### src/rtl/fifo_buffer.sv
// First-word-fall-through FIFO with internal wrap-around pointers and occupancy count.
// The head entry is read combinationally; full/empty/almost-full decode from count.
module fifo_buffer #(
  parameter int WIDTH        = 47,
  parameter int ADDR_W       = 2,
  parameter int AFULL_THRESH = 3
) (
  input  logic              i_clk,
  input  logic              i_rst_n,
  input  logic              i_flush,
  input  logic              i_wr_en,
  input  logic [WIDTH-1:0]  i_wr_data,
  input  logic              i_rd_en,
  input  logic              i_clr_err,
  output logic [WIDTH-1:0]  o_rd_data,
  output logic              o_empty,
  output logic              o_full,
  output logic              o_almost_full,
  output logic [ADDR_W:0]   o_count,
  output logic              o_overflow,
  output logic              o_underflow
);

  localparam int DEPTH = 2 ** ADDR_W;
  localparam logic [ADDR_W:0] DEPTH_C = (ADDR_W + 1)'(DEPTH);
  localparam logic [ADDR_W:0] AFULL_C = (ADDR_W + 1)'(AFULL_THRESH);

  logic [WIDTH-1:0]  mem [DEPTH];
  logic [ADDR_W-1:0] wr_ptr_reg, wr_ptr_next;
  logic [ADDR_W-1:0] rd_ptr_reg, rd_ptr_next;
  logic [ADDR_W:0]   count_reg, count_next;
  logic              overflow_reg, overflow_next;
  logic              underflow_reg, underflow_next;
  logic              empty, full;
  logic              wr_acc, rd_acc, mem_we;

  always_comb begin
    empty  = (count_reg == '0);
    full   = (count_reg == DEPTH_C);
    rd_acc = i_rd_en & ~empty;
    // A pop in the same cycle frees the slot, so a full FIFO still takes the push.
    wr_acc = i_wr_en & (~full | rd_acc);
    mem_we = wr_acc & ~i_flush;

    wr_ptr_next = wr_ptr_reg;
    rd_ptr_next = rd_ptr_reg;
    count_next  = count_reg;
    if (i_flush) begin
      wr_ptr_next = '0;
      rd_ptr_next = '0;
      count_next  = '0;
    end else begin
      if (wr_acc) wr_ptr_next = wr_ptr_reg + ADDR_W'(1);
      if (rd_acc) rd_ptr_next = rd_ptr_reg + ADDR_W'(1);
      if (wr_acc && !rd_acc)      count_next = count_reg + (ADDR_W + 1)'(1);
      else if (rd_acc && !wr_acc) count_next = count_reg - (ADDR_W + 1)'(1);
    end

    // Set beats clear; a flush cycle raises nothing.
    overflow_next  = (~i_flush & i_wr_en & ~wr_acc) | (overflow_reg  & ~i_clr_err);
    underflow_next = (~i_flush & i_rd_en & ~rd_acc) | (underflow_reg & ~i_clr_err);
  end

  always_ff @(posedge i_clk or negedge i_rst_n) begin
    if (!i_rst_n) begin
      wr_ptr_reg    <= '0;
      rd_ptr_reg    <= '0;
      count_reg     <= '0;
      overflow_reg  <= 1'b0;
      underflow_reg <= 1'b0;
    end else begin
      wr_ptr_reg    <= wr_ptr_next;
      rd_ptr_reg    <= rd_ptr_next;
      count_reg     <= count_next;
      overflow_reg  <= overflow_next;
      underflow_reg <= underflow_next;
    end
  end

  // Storage is deliberately left out of reset.
  always_ff @(posedge i_clk) begin
    if (mem_we) mem[wr_ptr_reg] <= i_wr_data;
  end

  assign o_rd_data     = mem[rd_ptr_reg];
  assign o_empty       = empty;
  assign o_full        = full;
  assign o_almost_full = (count_reg >= AFULL_C);
  assign o_count       = count_reg;
  assign o_overflow    = overflow_reg;
  assign o_underflow   = underflow_reg;

endmodule

### config.mk
export PLATFORM = asap7
export DESIGN_NAME = fifo_buffer
export DESIGN_NICKNAME = d
export VERILOG_FILES = /design/src/rtl/fifo_buffer.sv
export SDC_FILE = /design/constraint.sdc
export NUM_CORES = 1
export LEC_CHECK = 0
export BUFFER_PORTS_ARGS = -buffer_cell BUFx2_ASAP7_75t_R
export CORE_AREA = 0.8 0.8 16.1 16.3
export CORNER = TC
export CTS_BUF_LIST = BUFx4_ASAP7_75t_R BUFx8_ASAP7_75t_R BUFx16f_ASAP7_75t_R
export DETAILED_ROUTE_END_ITERATION = 12
export DIE_AREA = 0 0 16.9 17.1
export PLACE_DENSITY = 0.8
export RECOVER_POWER = 100
export SLEW_MARGIN = 10
export SYNTH_ARGS = -nofsm -noshare
export SYNTH_HDL_FRONTEND = slang
export SYNTH_SLANG_ARGS = --single-unit
### constraint.sdc
# times in ps, capacitances in fF
create_clock -name i_clk -period 325 [get_ports i_clk]
set_input_delay 65 -clock i_clk [delete_from_list [all_inputs] [get_ports i_clk]]
set_output_delay 65 -clock i_clk [all_outputs]
set_load 1 [all_outputs]
==> reports/qor.csv, run 1 <==
stage,metric,value,unit
synthesis,synth-xor-area-share,0.349,%
sta,worst_pin_slew,147,ps
synthesis,seq_area_frac_synth,42.2,%
final_layout,final_cell_mix,"INVx1 (196), DFFHQNx1 (188), BUFx2 (154), AO21x1 (148), AND3x1 (145)",
critical_path,crit_fanout,23,
sta,slew_viol_final,0,
placed_design,hpwlAfterDp,1.62,mm
final_layout,layout_commonest_cell,INVx1,
critical_path,arrival,333,ps
synthesis,syn_area,138,µm²
placed_design,portBuffers,107,
die,dieArea,289,µm²
critical_path,ff2ff_setup_slack,4,ps
global_route,grt_pass1_wl,4.74,mm
synthesis,synth_warnings,1,
routing,initialDrtViolationCount,229,
sta,rsz0062_at_grt,yes,
sta,fin_ws,-73.3,ps
final_layout,largest_reg_flops,188,
routing,drc,0,
critical_path,worstSetupPathType,flip-flop to primary output,
cts,clk_pin_slew_worst_paths,16,ps
critical_path,critPathLaunchType,flip-flop,
sta,post-route-min-period,398,ps
flow_run,maxCapViolCount,0,
global_route,track_usage,12.6,%
final_layout,drive_above_1_share,34.9,%
die,ios,108,
global_route,overflow,0,
synthesis,netlist_top_cells_area,"DFFHQNx1 (40%), AO21x1 (9.4%), AND3x1 (9.3%)",
run_status,failed_checks,setup timing,
die,die_height,17.1,µm
sta,finClkSkew,8.11,ps
power_and_ir_drop,total_leakage_power,149,nW
synthesis,synth.distinct_cells,33,
power_and_ir_drop,p_total,2.45,mW
critical_path,cp_top_family,buffers and inverters,
critical_path,cp_cell_sequence,"BUFx6f, BUFx24, NAND2x2, OA211x2, AO21x1, BUFx2",
cts,cts_tree,done,
sta,slew_headroom,54.1,%
global_route,grt_start_max_net_pins,73,
synthesis,synth_comb_area_leader,compound AO/OA/AOI/OAI gates,
critical_path,cpPeakStageDelay,60,ps
routing,drtAntennaViolNets,0,
run_status,outcome,"finished, violations left",
cts,cts_buffers,17,
critical_path,endpoint_kind,primary output,
final_layout,final_cell_area,160,µm²
synthesis,synth_area_per_cell,0.120,µm²
final_layout,diodes,0,
critical_path,startpoint,rd_ptr_reg[0],
sta,finalSetupViolCount,47,
synthesis,synthArstFlopShare,4.57,%
synthesis,yosysTopAreaCell,DFFHQNx1,
routing,vias_per_cell,7.42,
synthesis,yosys.area_share.adder,0,%
routing,num_vias,10500,
critical_path,required,260,ps
sta,finalHoldViolCount,0,
cts,cts_max_level,4,
placed_design,placedInstanceArea,144,µm²
worst_hold_path,hp-class,primary input to flip-flop,
die,fp.dieW,16.9,µm
cts,cts_buffer_depth,2,
die,initial_utilization,58.7,%
final_layout,largest_register,mem,
die,design.core.area,235,µm²
sta,finalCritPeriodShare,123,%
synthesis,synth_cells,1150,
worst_hold_path,hp-start,i_wr_data[6],
final_layout,areaGrowthSynthToFinish,15.7,%
synthesis,synth_top_area_share,39.7,%
cts,clk_latency,108,ps
die,rows,57,
critical_path,r2r-start,o_count[2],
critical_path,crit_buf_inv,3,
power_and_ir_drop,ir_drop,6.74,mV
synthesis,synth_simple_gate_area_share,20.1,%
power_and_ir_drop,power_density,15300,mW/mm²
cts,clkSinkCount,197,
synthesis,ys_ff_latch,197,
routing,drt-total-wl,3.06,mm
cts,cts-root-buf,BUFx4,
placed_design,gp_congestion,0.584,
routing,avgRoutedWirePerCell,2.16,µm
sta,fmax,2510,MHz
critical_path,cp_slowest_cell,DFFASRHQNx1,
global_route,grt_pass1_vias,9676,
final_layout,fin_nets,1342,
synthesis,synth_compound_area_share,24.2,%
routing,dr.pass1.iters,4,
synthesis,ys.flop_type,DFFHQNx1,
[final timing paths]
path / to / depth (start not counted)
min reg2reg: mem[0][44] / 2
min: mem[0][6] / 3
max in group asynchronous: rd_ptr_reg[1] / 5
max: o_rd_data[7] / 6
max reg2reg: mem[1][4] / 5
min in group asynchronous: o_count[2] / 5
[power breakdown]
part	leakage [nW]	switching [mW]	internal, mW	total (mW)
combinational	94.6	0.261	0.350	0.611
clock	10.4	0.321	0.389	0.710
sequential	44.4	0.101	1.03	1.13
[repair_timing]
action	4_1_cts	5_1_grt
resized for setup	10	21
endpoints found under the setup margin	49	52
cloned	5	4
pin swaps	0	3
endpoints found under the hold margin	152	0
hold buffers	56	0
setup buffers	5	4
[cells by family (layout without fill, tap and decap cells)]
kind of cell | after synthesis | after routing
other | 1 | 9
xor gates and xnor gates | 3 | 3
DFF | 197 | 197
AOI/OAI and AO/OA | 340 | 340
and+or+nand+nor | 312 | 312
buffers and inverters | 297 | 441
[worst min-delay path, delay by kind of cell]
family / cells / cell delay, ps
buffers and inverters: 2 / 36
AO/OA/AOI/OAI: 1 / 24
[cells in the mapped netlist, types with 5 or more instances]
cell type    number
AND3x1          146
DFFASRHQNx1       9
OA21x2           50
INVx1           196
OA211x2          47
AO21x1          148
AO21x2           90
BUFx6f            5
NAND2x1          47
NOR2x1           50
OR3x1            52
DFFHQNx1        188
BUFx2            70
BUFx3            12
BUFx12f           9
[layout make-up]
class,instances,area (µm²)
Multi-Input combinational cell,655,62.3
Sequential cell,197,58.2
Clock buffer,19,5.51
Inverter,201,8.91
Timing Repair Buffer,208,18.7
Fill cell,1194,75.6
Clock inverter,13,2.22
Tap cell,114,3.32
Tie cell,9,0.394
[routing by layer]
layer	global-route usage (%)	routed length (µm)	up-vias
M3	26.7	1520	806
M4	3.05	392	82
M5	1.96	51	0
M1	-	-	4047
M7	0	0	-
M2	29.2	1100	5567
M6	0	0	0
[per-stage QoR]
stage | util (%) | setup TNS (ps) | instances | setup slack (ps) | hold WS, ps
2_1_floorplan | - | 0 | 1158 | 45.0 | 43.8
3_3_place_gp | 61.0 | 0 | 1310 | 24.1 | 65.0
3_5_place_dp | 61.0 | 0 | 1310 | 27.2 | 65.0
6_report | 67.8 | -3142 | 1416 | -73.3 | 3.90
5_1_grt | 67.8 | -3597 | 1416 | -82.6 | 1.38
4_1_cts | 66.9 | -2869 | 1408 | -64.6 | 2.05
Note: power is estimated with default switching activity, not from simulation.
==> run 2: changes to the inputs <==
--- a/config.mk
+++ b/config.mk
@@ -11,6 +11,7 @@
 export CTS_BUF_LIST = BUFx4_ASAP7_75t_R BUFx8_ASAP7_75t_R BUFx16f_ASAP7_75t_R
 export DETAILED_ROUTE_END_ITERATION = 12
 export DIE_AREA = 0 0 16.9 17.1
+export HOLD_SLACK_MARGIN = 12.0
 export PLACE_DENSITY = 0.8
 export RECOVER_POWER = 100
 export SLEW_MARGIN = 10
==> run 2 against run 1 <==
  * Non-clock buffer count rose by 56
  * Global-route usage up 0.29 points
  * Clock-buffer cell count is the same
  * Wire length rose by 3.2%
  * The flow still finishes with violations (setup timing)
  * Critical path depth did not move
  * Combinational power increased by 2%
  * Clock power is essentially flat
  * Worst hold slack gained 9.9 ps
  * Fmax down 0.44%
==> reports/qor.csv, run 2 (synthesized netlist as in run 1, its figures left out) <==
stage,metric,value,unit,change
die,design.core.area,235,µm²,unchanged
final_layout,final_cell_mix,"BUFx2 (207), INVx1 (196), DFFHQNx1 (188), AO21x1 (148), AND3x1 (145)",,
placed_design,hpwlAfterDp,1.62,mm,unchanged
final_layout,fillCellCount,1177,,-1.4%
die,initial_utilization,58.7,%,unchanged
sta,finalCritPeriodShare,123,%,+0.54 points
placed_design,placedInstanceArea,144,µm²,unchanged
critical_path,cp_top_family,buffers and inverters,,
sta,finalHoldViolCount,0,,unchanged
die,die_height,17.1,µm,unchanged
final_layout,fin_nets,1398,,+4.2%
routing,drtAntennaViolNets,0,,unchanged
routing,routed-wl-m4,413,µm,+5.4%
placed_design,dp_slack,27.2,ps,unchanged
sta,slew_headroom,55.8,%,+1.8 points
cts,cts_tree,done,,
critical_path,critPathLaunchType,flip-flop,,
placed_design,portBuffers,107,,unchanged
routing,drt-total-wl,3.16,mm,+3.2%
sta,final.setup.tns,-3141,ps,+0.740 ps
critical_path,cp_cell_sequence,"BUFx6f, BUFx24, NAND2x2, OA211x2, AO21x1, BUFx3",,
sta,slew_viol_final,0,,unchanged
flow_run,maxCapViolCount,0,,unchanged
global_route,grt_pass1_wl,4.85,mm,+2.4%
die,dieArea,289,µm²,unchanged
critical_path,cp_slowest_cell,DFFASRHQNx1,,
cts,cts-root-buf,BUFx4,,
cts,clkSinkCount,197,,unchanged
final_layout,multiInputGateArea,62.1,µm²,-0.19%
global_route,grt_pass1_vias,9919,,+2.5%
routing,drc,0,,unchanged
routing,drt-m2-wl,1.11,mm,+0.91%
routing,avgRoutedWirePerCell,2.15,µm,-0.73%
sta,fin_ws,-75.1,ps,-1.77 ps
placed_design,dp_cells,1310,,unchanged
final_layout,largest_register,mem,,
global_route,overflow,0,,unchanged
routing,wl_m3,1.58,mm,+3.9%
cts,cts_max_level,4,,unchanged
cts,clk_pin_slew_worst_paths,17,ps,about the same
critical_path,worstSetupPathType,flip-flop to primary output,,
sta,finClkSkew,7.56,ps,-0.551 ps
cts,clk_latency,108,ps,about the same
global_route,grt_start_max_net_pins,73,,unchanged
critical_path,endpoint_kind,primary output,,
final_layout,largest_reg_flops,188,,unchanged
final_layout,diodes,0,,unchanged
cts,cts_buffer_depth,2,,unchanged
die,ios,108,,unchanged
critical_path,crit_fanout,23,,unchanged
critical_path,arrival,335,ps,+2 ps
sta,worst_pin_slew,141,ps,-5.61 ps
final_layout,layout_commonest_cell,BUFx2,,
cts,cts_buffers,17,,unchanged
routing,initialDrtViolationCount,208,,-9.2%
final_layout,areaGrowthSynthToFinish,18.6,%,
sta,rsz0062_at_grt,yes,,
placed_design,gp_congestion,0.584,,unchanged
critical_path,required,260,ps,about the same
power_and_ir_drop,power_density,15000,mW/mm²,-1.9%
routing,vias_per_cell,7.40,,-0.23%
routing,dr.pass1.iters,4,,unchanged
final_layout,drive_above_1_share,37.6,%,+2.6 points
critical_path,crit_buf_inv,3,,unchanged
global_route,track_usage,12.8,%,+0.29 points
final_layout,final-seq-area,58.2,µm²,unchanged
critical_path,cpPeakStageDelay,60,ps,about the same
routing,num_vias,10900,,+3.7%
worst_hold_path,hp-class,primary input to flip-flop,,
die,rows,57,,unchanged
run_status,failed_checks,setup timing,,
power_and_ir_drop,ir_drop,6.78,mV,+0.60%
power_and_ir_drop,total_leakage_power,154,nW,+2.7%
run_status,outcome,"finished, violations left",,
final_layout,final_cell_area,164,µm²,+2.5%
die,fp.dieW,16.9,µm,unchanged
sta,fmax,2500,MHz,-0.44%
sta,post-route-min-period,400,ps,+1.77 ps
sta,finalSetupViolCount,48,,+2.1%
final_layout,instances_no_fill,1472,,+4.0%
==> run 2: metrics by stage <==
stage | utilization, % | hold WS, ps | power, mW
floorplan | - | 43.8 | 1.60
global placement | 61.0 | 65.0 | 1.70
detailed placement | 61.0 | 65.0 | 1.71
CTS | 68.2 | 12.1 | 2.44
global route | 69.5 | 12.2 | 2.53
finish | 69.5 | 13.8 | 2.46
==> run 2: timing repair <==
item / CTS / global route
pin swaps: 0 / 3
hold buffers: 98 / 11
endpoints found under the hold margin: 206 / 20
setup buffers: 5 / 7
gates resized for setup: 10 / 19
setup endpoints to repair: 49 / 49
cloned: 5 / 4
==> run 2: power by group <==
| group | switching, mW | internal, mW |
|---|---|---|
| clock | 0.320 | 0.390 |
| sequential | 0.101 | 1.03 |
| combinational | 0.265 | 0.359 |
| total | 0.687 | 1.78 |
==> run 2: area by class of cell <==
cell class                      count  share of cell area, %
Clock buffer                       19                   3.37
Clock inverter                     13                   1.35
Inverter                          201                   5.45
Multi-Input combinational cell    655                   38.0
Sequential cell                   197                   35.6
Tap cell                          114                   2.03
Tie cell                            9                  0.241
Timing Repair Buffer              264                   14.0
==> run 2: worst paths after layout <==
check                           cells after the start  slack [ps]           from             to
worst min register to register                      2          65     mem[0][44]     mem[0][44]
max in group asynchronous                           5         276        i_rst_n  rd_ptr_reg[0]
worst max register to register                      5       -0.06     o_count[2]      mem[1][4]
min in group asynchronous                           5          18        i_rst_n     o_count[2]
worst min-delay path                                4          14   i_wr_data[8]      mem[2][8]
worst max-delay path                                6         -75  rd_ptr_reg[0]   o_rd_data[9]
==> run 2: tightest hold or removal path, stage by stage <==
cell,delay (ps)
BUFx2,15
BUFx2,21
AND3x1,16
AO21x1,17
==> run 2: routing by layer <==
layer  GRT usage [%]  share of wire, %
M7                 0                 0
M6                 0                 0
M5              2.32               1.8
M4              3.16                13
M3              27.2                50
M2              29.7                35
==> run 3: changes to the inputs <==
--- a/config.mk
+++ b/config.mk
@@ -5,14 +5,15 @@
 export SDC_FILE = /design/constraint.sdc
 export NUM_CORES = 1
 export LEC_CHECK = 0
+export ABC_AREA = 1
 export BUFFER_PORTS_ARGS = -buffer_cell BUFx2_ASAP7_75t_R
-export CORE_AREA = 0.8 0.8 16.1 16.3
+export CORE_AREA = 1 1 15.8 16
 export CORNER = TC
 export CTS_BUF_LIST = BUFx4_ASAP7_75t_R BUFx8_ASAP7_75t_R BUFx16f_ASAP7_75t_R
 export DETAILED_ROUTE_END_ITERATION = 12
-export DIE_AREA = 0 0 16.9 17.1
+export DIE_AREA = 0 0 16.8 17
 export HOLD_SLACK_MARGIN = 12.0
-export PLACE_DENSITY = 0.8
+export PLACE_DENSITY = 0.79
 export RECOVER_POWER = 100
 export SLEW_MARGIN = 10
 export SYNTH_ARGS = -nofsm -noshare
==> constraint.sdc (replaced) <==
# times in ps, capacitances in fF
create_clock -name i_clk -period 325 [get_ports i_clk]
set_input_delay 32.5 -clock i_clk [delete_from_list [all_inputs] [get_ports i_clk]]
set_output_delay 32.5 -clock i_clk [all_outputs]
set_load 1 [all_outputs]
==> run 3 against run 2 <==
  * The run still ends with setup timing unresolved
  * Total power increased by 36%
  * Clock skew increased by 0.15 ps
  * Flip-flop and latch count did not move
  * Utilization grew 5.9 points
  * Critical endpoint is now o_rd_data[45]
==> reports/qor.csv, run 3 <==
stage,metric,value,unit,change
synthesis,synth_warnings,1,,unchanged
final_layout,final_cell_area,165,µm²,+0.93%
sta,fmax,2820,MHz,+13%
critical_path,arrival,322,ps,-13 ps
worst_hold_path,hp-start,i_clr_err,,
critical_path,endpoint_kind,primary output,,
power_and_ir_drop,p_total,3.36,mW,+36%
final_layout,areaGrowthSynthToFinish,30.4,%,
synthesis,seq_area_frac_synth,46.0,%,+3.8 points
sta,slew_headroom,63.5,%,+7.7 points
worst_hold_path,min_delay_path_depth,7,,+3
power_and_ir_drop,power_density,20300,mW/mm²,+35%
cts,cts-root-buf,BUFx4,,
critical_path,r2r-start,o_count[1],,
final_layout,final_cell_mix,"BUFx2 (275), NAND2x1 (197), AO21x1 (189), DFFHQNx1 (188), OA21x2 (143)",,
placed_design,gp_congestion,0.525,,-10%
critical_path,crit_fanout,12,,-48%
critical_path,required,293,ps,+32 ps
cts,cts_tree,done,,
final_layout,instances_no_fill,1388,,-5.7%
sta,rsz0062_at_grt,yes,,
routing,num_vias,9701,,-11%
final_layout,largest_reg_flops,188,,unchanged
power_and_ir_drop,total_leakage_power,156,nW,+1.3%
routing,vias_per_cell,6.99,,-5.5%
routing,drt-total-wl,2.83,mm,-10%
die,ios,108,,unchanged
sta,fin_ws,-29.7,ps,+45.4 ps
synthesis,synth.distinct_cells,25,,-24%
global_route,overflow,0,,unchanged
critical_path,cp_slowest_cell,DFFASRHQNx1,,
synthesis,ys.flop_type,DFFHQNx1,,
cts,clk_pin_slew_worst_paths,17,ps,about the same
critical_path,ff2ff_setup_slack,8,ps,+8 ps
synthesis,synth_cells,939,,-18%
placed_design,placedInstanceArea,135,µm²,-6.2%
sta,holdWs,15.3,ps,+1.44 ps
critical_path,r2r_end,mem[0][41],,
final_layout,layout_commonest_cell,BUFx2,,
synthesis,netlist_top_cells_area,"DFFHQNx1 (43%), NAND2x1 (14%), AO21x1 (13%)",,
sta,finClkSkew,7.71,ps,+0.147 ps
synthesis,synthArstFlopShare,4.57,%,unchanged
synthesis,syn_area,127,µm²,-8.2%
critical_path,worstSetupPathType,flip-flop to primary output,,
synthesis,synthTopCellsByCount,"NAND2x1 (198), AO21x1 (189), DFFHQNx1 (188)",,
cts,cts_buffer_depth,2,,unchanged
final_layout,diodes,0,,unchanged
final_layout,fin_nets,1318,,-5.7%
sta,finalHoldViolCount,0,,unchanged
final_layout,largest_register,mem,,
die,die_height,17,µm,-0.58%
die,rows,55,,-3.5%
critical_path,critPathLaunchType,flip-flop,,
synthesis,synth_area_per_cell,0.135,µm²,+12%
synthesis,yosysTopAreaCell,DFFHQNx1,,
synthesis,synth_most_common_cell,NAND2x1,,
die,design.core.area,219,µm²,-6.9%
routing,initialDrtViolationCount,174,,-16%
synthesis,ys_ff_latch,197,,unchanged
cts,clk_latency,108,ps,about the same
run_status,outcome,"finished, violations left",,
run_status,failed_checks,setup timing,,
power_and_ir_drop,ir_drop,6.45,mV,-4.8%
critical_path,reg2reg_depth,8,,+3
routing,avgRoutedWirePerCell,2.04,µm,-5.0%
placed_design,portBuffers,107,,unchanged
worst_hold_path,hp-class,primary input to flip-flop,,
sta,slew_viol_final,0,,unchanged
placed_design,dp_slack,14.6,ps,-12.7 ps
cts,cts_max_level,4,,unchanged
final_layout,drive_above_1_share,44.1,%,+6.6 points
global_route,track_usage,11.8,%,-1.0 points
critical_path,cpMostUsedCell,AO21x1,,
die,fp.dieW,16.8,µm,-0.59%
routing,drc,0,,unchanged
cts,clkSinkCount,197,,unchanged
worst_hold_path,hold_end,o_underflow,,
global_route,grt_pass1_wl,4.38,mm,-9.8%
sta,finalCritPeriodShare,109,%,-14 points
cts,cts_buffers,17,,unchanged
die,dieArea,286,µm²,-1.2%
die,initial_utilization,57.8,%,-0.83 points
routing,dr.pass1.iters,4,,unchanged
placed_design,hpwlAfterDp,1.40,mm,-14%
sta,finalSetupViolCount,47,,-2.1%
global_route,grt_pass1_vias,9080,,-8.5%
critical_path,cp_cell_sequence,"BUFx6f, BUFx16f, AO21x1, AO21x1, NAND2x1, BUFx3",,
sta,worst_pin_slew,117,ps,-24.5 ps
synthesis,synth_top_area_share,43.3,%,+3.6 points
sta,post-route-min-period,355,ps,-45.4 ps
placed_design,dp_cells,1115,,-15%
critical_path,cpPeakStageDelay,69,ps,+9 ps
routing,drtAntennaViolNets,0,,unchanged
flow_run,maxCapViolCount,0,,unchanged
global_route,grt_start_max_net_pins,52,,-29%
run 3: changes by cell type after synthesis, sizes merged, moves of 50 or more:
cell and change:
AOI21 +51, AND3 -143, OA21 +93, OR3 -50, NAND2 +151, INV -185
run 3: metal layers:
metal  wire [µm]  global-route usage [%]  vias up
M1             -                       -     3783
M2          1030                    26.9     5259
M3          1420                    24.8      588
M4           316                    2.89       71
M5            70                    2.74        0
M6             0                       0        0
M7             0                       0        -
run 3: power by group:
part	internal, mW	switching (mW)	total [mW]
clock	0.405	0.306	0.711
combinational	0.759	0.515	1.27
sequential	1.19	0.190	1.37
run 3: worst max path at each step:
stage | slack, ps | end | from
2_1_floorplan | 16 | wr_ptr_reg[1] | o_count[0]
3_3_place_gp | 19 | mem[2][24] | o_count[0]
3_5_place_dp | 15 | mem[2][26] | o_count[0]
4_1_cts | -27 | o_rd_data[35] | rd_ptr_reg[1]
5_1_grt | -45 | o_rd_data[42] | rd_ptr_reg[0]
6_report | -30 | o_rd_data[45] | rd_ptr_reg[0]
run 3: kinds of logic after synthesis:
kind of cell              Yosys count  synth area share, %
and+or+nand+nor                   265                 18.7
xor gates and xnor gates            1                0.127
buffers and inverters              87                 5.42
AOI/OAI and AO/OA                 388                 29.8
DFF                               197                 46.0
other                               1               0.0345
run 3: repair_timing:
action	in CTS	in global routing
pin swaps	23	4
resized for setup	79	54
hold buffers	212	0
cloned	10	8
setup endpoints to repair	47	85
hold endpoints to repair	206	0
setup buffers	5	7
run 3: layout make-up:
type,instances,area (µm²)
multi-input cells,654,61.9
inverters,16,0.860
well taps,110,3.21
clock inverters,12,1.76
repair inverters,1,0.117
flip-flops and latches,197,58.2
fillers,992,53.8
repair buffers,369,32.8
tie cells,9,0.394
clock buffers,20,5.83
run 3: metrics by stage:
| stage | setup TNS (ps) | utilization [%] |
|---|---|---|
| final | -1156 | 75.4 |
| after global routing | -1745 | 75.4 |
| after CTS | -1077 | 73.9 |
| after detailed placement | 0 | 61.5 |
| after global placement | 0 | 61.5 |
| after floorplan | 0 | - |
run 3: critical path, delay by kind of cell (launching register included):
family                 cells  cell delay [ps]
DFF                        1               69
buffers and inverters      3               81
AOI/OAI and AO/OA          2               46
and+or+nand+nor            1               18
